**src/rtl/pipe_ctrl_pkg.sv**
```systemverilog
// Shared types and latch indices for the pipeline motion controller.
package pipe_ctrl_pkg;

  typedef enum logic [1:0] {RUN, DRAIN, HALTED} pipe_state_t;

  typedef enum logic [1:0] {NONE, MEMWAIT, LOADUSE, IMISS} stall_cause_t;

  localparam int unsigned L_IFID  = 0;
  localparam int unsigned L_IDEX  = 1;
  localparam int unsigned L_EXMEM = 2;
  localparam int unsigned L_MEMWB = 3;

endpackage

```
**src/rtl/sat_counter.sv**
```systemverilog
// Saturating up-counter with synchronous clear; holds at all-ones.
module sat_counter #(
  parameter int unsigned CNT_W = 16
) (
  input  logic             CLK,
  input  logic             nRST,
  input  logic             inc,
  input  logic             clr,
  output logic [CNT_W-1:0] q
);

  logic [CNT_W-1:0] cnt_q;

  always_ff @(posedge CLK or negedge nRST) begin
    if (!nRST) begin
      cnt_q <= '0;
    end else if (clr) begin
      cnt_q <= '0;
    end else if (inc && (cnt_q != '1)) begin
      cnt_q <= cnt_q + CNT_W'(1);
    end
  end

  assign q = cnt_q;

endmodule

```
**src/rtl/pipe_motion_ctrl.sv**
```systemverilog
// Central pipeline motion controller: per-latch enable/flush, valid tracking,
// stall arbitration, redirect squash and halt drain.
module pipe_motion_ctrl
  import pipe_ctrl_pkg::*;
#(
  parameter int unsigned NSTAGE    = 4,
  parameter int unsigned MEM_LATCH = 2,
  parameter int unsigned CNT_W     = 16
) (
  input  logic              CLK,
  input  logic              nRST,
  input  logic              ihit,
  input  logic              dhit,
  input  logic              dmem_req,
  input  logic              load_use,
  input  logic              redirect,
  input  logic              halt_id,
  output logic              pc_en,
  output logic [NSTAGE-1:0] lat_en,
  output logic [NSTAGE-1:0] lat_flush,
  output logic [NSTAGE-1:0] lat_valid,
  output logic              halt,
  output logic [CNT_W-1:0]  stall_cnt,
  output logic [CNT_W-1:0]  flush_cnt
);

  localparam int unsigned BubbleLatch = MEM_LATCH + 1;

  pipe_state_t       state_q, state_d;
  stall_cause_t      cause;
  logic [NSTAGE-1:0] lat_valid_q, lat_valid_d;
  logic [NSTAGE-1:0] halt_vec_q, halt_vec_d;
  logic              halt_q, halt_d;
  logic              pc_en_prev_q;
  logic              pc_en_int;
  logic              redirect_ok;
  logic              stall_inc;

  // Stall cause arbitration and per-latch motion.
  always_comb begin
    cause = NONE;
    if (lat_valid_q[MEM_LATCH] && dmem_req && !dhit) begin
      cause = MEMWAIT;
    end else if (load_use && lat_valid_q[L_IFID]) begin
      cause = LOADUSE;
    end else if (!ihit) begin
      cause = IMISS;
    end

    lat_en      = '1;
    lat_flush   = '0;
    pc_en_int   = 1'b1;
    redirect_ok = 1'b0;
    state_d     = state_q;

    case (cause)
      MEMWAIT: begin
        pc_en_int = 1'b0;
        for (int i = 0; i <= int'(MEM_LATCH); i++) begin
          lat_en[i] = 1'b0;
        end
        lat_flush[BubbleLatch] = 1'b1;
      end
      LOADUSE: begin
        pc_en_int         = 1'b0;
        lat_en[L_IFID]    = 1'b0;
        lat_flush[L_IDEX] = 1'b1;
      end
      IMISS: begin
        pc_en_int         = 1'b0;
        lat_flush[L_IFID] = 1'b1;
      end
      default: ;
    endcase

    unique case (state_q)
      RUN: begin
        // Accepting HALT also squashes the fetch behind it; halt beats redirect.
        if (halt_id && lat_valid_q[L_IFID] && lat_en[L_IDEX] && !lat_flush[L_IDEX]) begin
          state_d           = DRAIN;
          pc_en_int         = 1'b0;
          lat_flush[L_IFID] = 1'b1;
        end else if (redirect && (cause != MEMWAIT) && (cause != LOADUSE)) begin
          redirect_ok       = 1'b1;
          pc_en_int         = 1'b1;
          lat_flush[L_IFID] = 1'b1;
        end
      end
      DRAIN: begin
        pc_en_int         = 1'b0;
        lat_flush[L_IFID] = 1'b1;
        if (halt_vec_q[NSTAGE-1] && lat_valid_q[NSTAGE-1]) begin
          state_d = HALTED;
        end
      end
      HALTED: begin
        pc_en_int = 1'b0;
        lat_en    = '0;
        lat_flush = '0;
      end
      default: state_d = RUN;
    endcase
  end

  // Valid and halt-marker chains; flush clears, a disabled latch holds.
  always_comb begin
    lat_valid_d = lat_valid_q;
    halt_vec_d  = halt_vec_q;
    if (lat_flush[L_IFID]) begin
      lat_valid_d[L_IFID] = 1'b0;
    end else if (lat_en[L_IFID]) begin
      lat_valid_d[L_IFID] = ihit && pc_en_prev_q && (state_q == RUN);
    end
    halt_vec_d[L_IFID] = 1'b0;
    for (int i = 1; i < int'(NSTAGE); i++) begin
      if (lat_flush[i]) begin
        lat_valid_d[i] = 1'b0;
        halt_vec_d[i]  = 1'b0;
      end else if (lat_en[i]) begin
        lat_valid_d[i] = lat_valid_q[i-1];
        halt_vec_d[i]  = (i == 1) ? (halt_id && lat_valid_q[L_IFID]) : halt_vec_q[i-1];
      end
    end
    halt_d = halt_q || (halt_vec_d[NSTAGE-1] && lat_valid_d[NSTAGE-1]);
  end

  always_ff @(posedge CLK or negedge nRST) begin
    if (!nRST) begin
      state_q      <= RUN;
      lat_valid_q  <= '0;
      halt_vec_q   <= '0;
      halt_q       <= 1'b0;
      pc_en_prev_q <= 1'b0;
    end else begin
      state_q      <= state_d;
      lat_valid_q  <= lat_valid_d;
      halt_vec_q   <= halt_vec_d;
      halt_q       <= halt_d;
      pc_en_prev_q <= pc_en;
    end
  end

  assign stall_inc = (state_q == RUN) && (cause != NONE);

  sat_counter #(
    .CNT_W (CNT_W)
  ) u_stall_cnt (
    .CLK  (CLK),
    .nRST (nRST),
    .inc  (stall_inc),
    .clr  (1'b0),
    .q    (stall_cnt)
  );

  sat_counter #(
    .CNT_W (CNT_W)
  ) u_flush_cnt (
    .CLK  (CLK),
    .nRST (nRST),
    .inc  (redirect_ok),
    .clr  (1'b0),
    .q    (flush_cnt)
  );

  assign pc_en     = pc_en_int & nRST;
  assign lat_valid = lat_valid_q;
  assign halt      = halt_q;

endmodule

```
**config.mk**
```make
export PLATFORM = ihp-sg13g2
export DESIGN_NAME = pipe_motion_ctrl
export DESIGN_NICKNAME = d
export VERILOG_FILES = /design/src/rtl/pipe_ctrl_pkg.sv /design/src/rtl/sat_counter.sv /design/src/rtl/pipe_motion_ctrl.sv
export SDC_FILE = /design/constraint.sdc
export NUM_CORES = 1
export LEC_CHECK = 0
export BUFFER_PORTS_ARGS = -buffer_cell sg13g2_buf_1
export CORE_ASPECT_RATIO = 1.25
export CORE_MARGIN = 20
export CORE_UTILIZATION = 49
export CTS_CLUSTER_DIAMETER = 200
export DETAILED_ROUTE_END_ITERATION = 7
export PLACE_DENSITY = 0.82
export SLEW_MARGIN = 20
export SYNTH_ARGS = -nofsm -noshare
export SYNTH_HDL_FRONTEND = slang
export SYNTH_SLANG_ARGS = --single-unit
export TNS_END_PERCENT = 10
```
**constraint.sdc**
```tcl
create_clock -name CLK -period 1.1 [get_ports CLK]
set_clock_uncertainty 0.05 [all_clocks]
set_input_delay 0.165 -clock CLK [delete_from_list [all_inputs] [get_ports CLK]]
set_output_delay 0.165 -clock CLK [all_outputs]
set_load 0.02 [all_outputs]
```
==> impl_metrics.json, run 1 <==
{
  "antenna_found_initial": 0,
  "drc_errors": 0,
  "port-buffer-count": 52,
  "r2r_cells": 10,
  "hold_path_class": "input pin to flop",
  "routabilityCongestion": 0.517,
  "netlist_area_um2": 3810,
  "hold_buffers": 0,
  "slew_viol_final": 0,
  "start_kind": "flop",
  "critPathArrivalTime_ps": 1130,
  "crit_path_end_kind": "output pin",
  "rows": 25,
  "syn_inst": 213,
  "power_density_nw_per_um2": 879,
  "reg2reg_from": "lat_valid[2]",
  "power_leakage_nw": 175,
  "synth_top_area_share_pct": 55.2,
  "die_area_um2": 16500,
  "synth_top_cell_by_area": "dfrbpq_1",
  "nNetsFinal": 360,
  "power_mw": 4.48,
  "worst_pin_slew_ps": 240,
  "ant_nets": 0,
  "die_h_um": 139,
  "clockBufferDepth": 2,
  "avgSynthCellArea_um2": 17.9,
  "yosysSeqAreaShare_pct": 55.2,
  "critical_path_class": "flop to output pin",
  "rsz0062_at_grt": "yes",
  "path_cells": "nand3b_1, buf_4, buf_1, nand3_1, buf_1, a22oi_1, and2_2, buf_8",
  "finalWorstSetupSlack_ps": -249,
  "vias": 1938,
  "clk_pin_slew_worst_paths_ps": 50,
  "clockRootBuffer": "buf_4",
  "drv_fanout": 0,
  "critPathSlowestCell": "dfrbpq_1",
  "ir_drop_v": 0.00824,
  "dr.pass1.iters": 4,
  "cp_num_buf_inv": 4,
  "htreeDepth": 3,
  "min_period_ps": 1350,
  "grt_pass1_vias": 1990,
  "cp_max_fo": 4,
  "netlist_top_cells_area": "dfrbpq_1 (55%), mux2_1 (3.8%), nand2_1 (3.4%)",
  "cp.required_ps": 880,
  "rr_endpoint": "u_stall_cnt.q[13]",
  "finalSetupViolations": 30,
  "period_share_pct": 123,
  "dpl_cell_area_um2": 4730,
  "grt_use_total_pct": 6.67,
  "synth_cell_types": 33,
  "max_stage_delay_ps": 180,
  "max_freq_mhz": 741,
  "route.detailed.wl_per_inst_um": 21.6,
  "grt_max_degree": 9,
  "ioPinCount": 54,
  "syn_to_final_growth_pct": 33.6,
  "crit_family": "buffers and inverters",
  "cts_made_buffers": 9,
  "cts_tree": "built",
  "finalHoldViolations": 0,
  "clock_sinks": 43,
  "grt_pass1_wl_um": 12200,
  "fin_area_um2": 5100,
  "initial_core_util_pct": 51.3,
  "syn_nets": 221,
  "crit_top_cell": "buf_1",
  "n_fill_cell": 367,
  "drive_above_1_share_pct": 18.2,
  "clock_latency_ps": 230,
  "holdPathEnd": "lat_valid[0]",
  "dpl.hpwl_um": 5950,
  "ys_seq_elements": 43,
  "die_x_um": 119,
  "num_antenna_cells": 0,
  "drv_cap": 0,
  "status": "complete, but fails checks",
  "failed_checks": "setup timing",
  "taps": 0,
  "hold_start": "ihit",
  "core_um2": 7440,
  "vias_per_cell": 5.43,
  "hold_depth": 3,
  "yosysWarningCount": 1,
  "max-slew-margin-rel_pct": 90.4,
  "wl_um": 7720,
  "r2r_setup_slack_ps": -210,
  "grt.overflow.total": 0,
  "initialDrtViolationCount": 88
}
## synthesized netlist by cell type, drive strengths merged
cell / number
nand2: 18
o21ai: 9
nand4: 10
and3: 1
nand3: 12
or3: 2
nor2b: 7
a21o: 4
inv: 17
and2: 8
and4: 2
nor2: 17
tielo: 1
xnor2: 8
a22oi: 2
or2: 1
nor4: 3
nand2b: 5
xor2: 8
nand3b: 2
nor3: 9
dfrbpq: 43
buf: 6
mux2: 8
a21oi: 10
## timing repair
| item | 4_1_cts | 5_1_grt |
|---|---|---|
| setup endpoints to repair | 26 | 43 |
| gates cloned | 0 | 0 |
| setup buffers | 4 | 4 |
| resized for setup | 25 | 11 |
| pin swaps | 9 | 16 |
| endpoints found under the hold margin | 0 | 0 |
## layer usage
layer	GRT usage [%]	part of all wire [%]	up-vias	wire (um)
Metal5	0	0	-	0
Metal4	0	1.9	0	144
Metal3	9.41	40	38	3100
Metal2	18.3	58	862	4480
Metal1	-	-	1038	-
## layout by cell type (no fill, tap or decap), types with 2 or more instances in the layout
cell      instances
buf_2            14
nand2b_1          4
a21o_1            4
o21ai_1           9
nor3_2            5
nor2b_1           3
and2_1            5
nor4_2            3
nand2_1          13
nand3_1          12
buf_4            13
nor2_2            7
xnor2_1           8
and2_2            3
mux2_1            8
dfrbpq_1         39
buf_1           115
dfrbpq_2          4
nand3b_1          2
nor3_1            4
buf_8             3
and4_1            2
nand2_2           5
xor2_1            8
nor2b_2           4
a21oi_1          10
inv_1            21
nand4_1          10
nor2_1           10
a22oi_1           2
## worst register-to-register path, stage by stage (launching register included)
cell and delay, ps:
dfrbpq_1 190, nand3b_1 100, buf_4 110, buf_1 70, nand3_1 50, buf_1 80, buf_2 90, nand4_1 110
buf_4 130, nor3_2 80, xor2_1 140
## flip-flops by register name, summed over array words and instances, names as in the netlist
| name | cells |
|---|---|
| u_stall_cnt.q | 16 |
| state_q | 2 |
| halt | 1 |
| u_flush_cnt.q | 16 |
| lat_valid | 4 |
| pc_en_prev_q | 1 |
| halt_vec_q | 3 |
## logic make-up after synthesis
logic type | share of synthesized area, %
xor+xnor | 6.09
flops | 55.2
simple gates | 24.4
mux | 3.81
buf+inv | 3.85
other cells | 0.190
compound gates | 6.42
## power by group
part / switching (mW) / internal (mW) / total (mW)
Combinational: 0.695 / 0.485 / 1.18
Sequential: 0.0882 / 2.52 / 2.60
Clock: 0.358 / 0.334 / 0.693
Total: 1.14 / 3.34 / 4.48
## per-stage QoR
step	util, %	setup WS [ps]	hold slack [ps]	cells	TNS (ps)
after detailed placement	63.6	-141	233	335	-1460
after CTS	67.7	-244	104	355	-2410
after floorplan	-	-76.1	212	213	-789
after global placement	63.6	-73.2	223	335	-656
final	68.5	-249	122	357	-3130
after global routing	68.5	-317	111	357	-5530
## cell type report
class / instances / area [um^2] / area share [%]
Timing Repair Buffer: 134 / 1080 / 21.1
Clock inverter: 5 / 27.2 / 0.534
Clock buffer: 11 / 145 / 2.85
Sequential cell: 43 / 2110 / 41.5
Multi-Input combinational cell: 146 / 1630 / 32.0
Inverter: 17 / 94.3 / 1.85
Tie cell: 1 / 7.26 / 0.142
## worst max path at each step
stage	slack, ps	start	endpoint	depth (start not counted)
after floorplan	-80	u_flush_cnt.q[2]	u_flush_cnt.q[14]	5
after global placement	-70	load_use	u_flush_cnt.q[10]	8
after detailed placement	-140	dhit	u_stall_cnt.q[13]	7
after CTS	-240	lat_valid[2]	pc_en	8
after global routing	-320	lat_valid[2]	pc_en	8
final	-250	lat_valid[2]	pc_en	8
No activity file was read; power rests on OpenSTA's default activity.
==> inputs of run 2 (changes only) <==
CORE_UTILIZATION = 42   (was 49)
PLACE_DENSITY = 0.72   (was 0.82)
==> run 2 against run 1 <==
  * Worst hold slack worse by 29 ps
  * Critical path depth shrank 1
  * The run still ends with setup timing unresolved
  * Clock power shrank 1%
  * Core utilization is 9.8 points lower
  * Sequential cell count unchanged
  * Count of clock-buffer cells in the layout is the same
  * Global-route usage down 0.83 points
  * Setup slack improved by 71 ps
==> impl_metrics.json, run 2 (synthesized netlist as in run 1, its figures left out) <==
{
  "routabilityCongestion": 0.529,
  "ioPinCount": 54,
  "hold_buffers": 0,
  "htreeDepth": 3,
  "drc_errors": 0,
  "drv_cap": 0,
  "vias": 1851,
  "status": "complete, but fails checks",
  "drv_fanout": 0,
  "final_common_cell": "buf_1",
  "rsz0062_at_grt": "yes",
  "grt_pass1_vias": 1957,
  "wl_um": 7500,
  "mostFrequentLayoutCells": "buf_1 (105), dfrbpq_1 (38), inv_1 (21)",
  "cts_tree": "built",
  "crit_path_end_kind": "output pin",
  "max-slew-margin-rel_pct": 90.7,
  "die_x_um": 125,
  "clock_sinks": 43,
  "power_mw": 4.47,
  "clockBufferDepth": 2,
  "ir_drop_v": 0.00860,
  "finalWorstSetupSlack_ps": -179,
  "dp_cells": 331,
  "period_share_pct": 116,
  "syn_to_final_growth_pct": 33.6,
  "cp_max_fo": 4,
  "nNetsFinal": 354,
  "max_freq_mhz": 782,
  "dr.pass1.iters": 4,
  "min_period_ps": 1280,
  "critPathSlowestCell": "dfrbpq_1",
  "failed_checks": "setup timing",
  "initialDrtViolationCount": 59,
  "grt_use_total_pct": 5.83,
  "slew_viol_final": 0,
  "vias_per_cell": 5.27,
  "path_cells": "nand3b_1, buf_4, nor2b_2, nand2b_1, a22oi_1, and2_1, buf_8",
  "initial_core_util_pct": 44.0,
  "core_um2": 8670,
  "fin_cells": 351,
  "critPathArrivalTime_ps": 1060,
  "start_kind": "flop",
  "wl_metal3_um": 3060,
  "wl_metal2_um": 4330,
  "route.detailed.wl_per_inst_um": 21.4,
  "worst_pin_slew_ps": 234,
  "power_leakage_nw": 247,
  "cp.required_ps": 880,
  "clk_pin_slew_worst_paths_ps": 40,
  "grt_pass1_wl_um": 12000,
  "grt.overflow.total": 0,
  "max_stage_delay_ps": 190,
  "rows": 27,
  "grt_max_degree": 9,
  "finalHoldViolations": 0,
  "utilization_pct": 58.8,
  "cts_made_buffers": 9,
  "num_antenna_cells": 0,
  "drive_above_1_share_pct": 20.2,
  "clock_latency_ps": 230,
  "wl_metal4_um": 111,
  "finalSetupViolations": 22,
  "dpl.hpwl_um": 6030,
  "taps": 0,
  "die_area_um2": 18400,
  "critical_path_class": "flop to output pin",
  "antenna_found_initial": 0,
  "die_h_um": 147,
  "ant_nets": 0,
  "power_density_nw_per_um2": 877,
  "hold_path_class": "input pin to flop",
  "port-buffer-count": 52,
  "n_fill_cell": 488,
  "clockRootBuffer": "buf_4"
}
[run 2: cell count changes in the layout (fill, tap and decap cells not counted), sizes merged]
cell,delta
buf,-6
[run 2: path summary, 6_finish.rpt]
check,startpoint,end,slack (ps),cells past startpoint
min in group asynchronous,nRST,state_q[0],120,1
hold / removal,ihit,lat_valid[0],90,3
max in group asynchronous,nRST,u_stall_cnt.q[15],510,3
setup / recovery,lat_valid[2],pc_en,-180,7
hold reg to reg,halt,halt,230,1
setup reg to reg,state_q[1],u_flush_cnt.q[7],-90,7
[run 2: power by group]
| group | total, mW | switching, mW | internal (mW) |
|---|---|---|---|
| Clock | 0.683 | 0.348 | 0.334 |
| Sequential | 2.61 | 0.0922 | 2.52 |
| Combinational | 1.18 | 0.684 | 0.491 |
| Total | 4.47 | 1.12 | 3.34 |
[run 2: metal layers]
metal	track usage, %	part of all wire, %
Metal2	15.7	58
Metal3	8.52	41
Metal4	0	1.5
Metal5	0	0
[run 2: cell type report]
type / instances / area (um^2) / area share, %
Clock buffer: 11 / 145 / 2.85
Clock inverter: 5 / 27.2 / 0.534
Inverter: 17 / 94.3 / 1.85
Multi-Input combinational cell: 146 / 1650 / 32.4
Sequential cell: 43 / 2120 / 41.5
Tie cell: 1 / 7.26 / 0.142
Timing Repair Buffer: 128 / 1050 / 20.7
[run 2: critical path, delay by kind of cell, from the launching register on]
family | cells | cell delay, ps
compound gates | 1 | 80
buf+inv | 2 | 190
flops | 1 | 190
simple gates | 4 | 380
[run 2: per-stage QoR]
| stage | hold WS, ps | setup TNS [ps] | instance area, um^2 | worst slack [ps] |
|---|---|---|---|---|
| after global placement | 224 | -1450 | 4690 | -114 |
| after global routing | 82.2 | -4140 | 5090 | -271 |
| after CTS | 90.2 | -1460 | 5020 | -182 |
| final | 92.7 | -1200 | 5090 | -179 |
| after floorplan | 212 | -789 | 3830 | -76.1 |
| after detailed placement | 228 | -2550 | 4690 | -193 |
[run 2: what timing repair did]
action	in CTS	in global routing
setup buffers	4	0
setup endpoints to repair	32	41
resized for setup	30	15
pin swaps	13	7
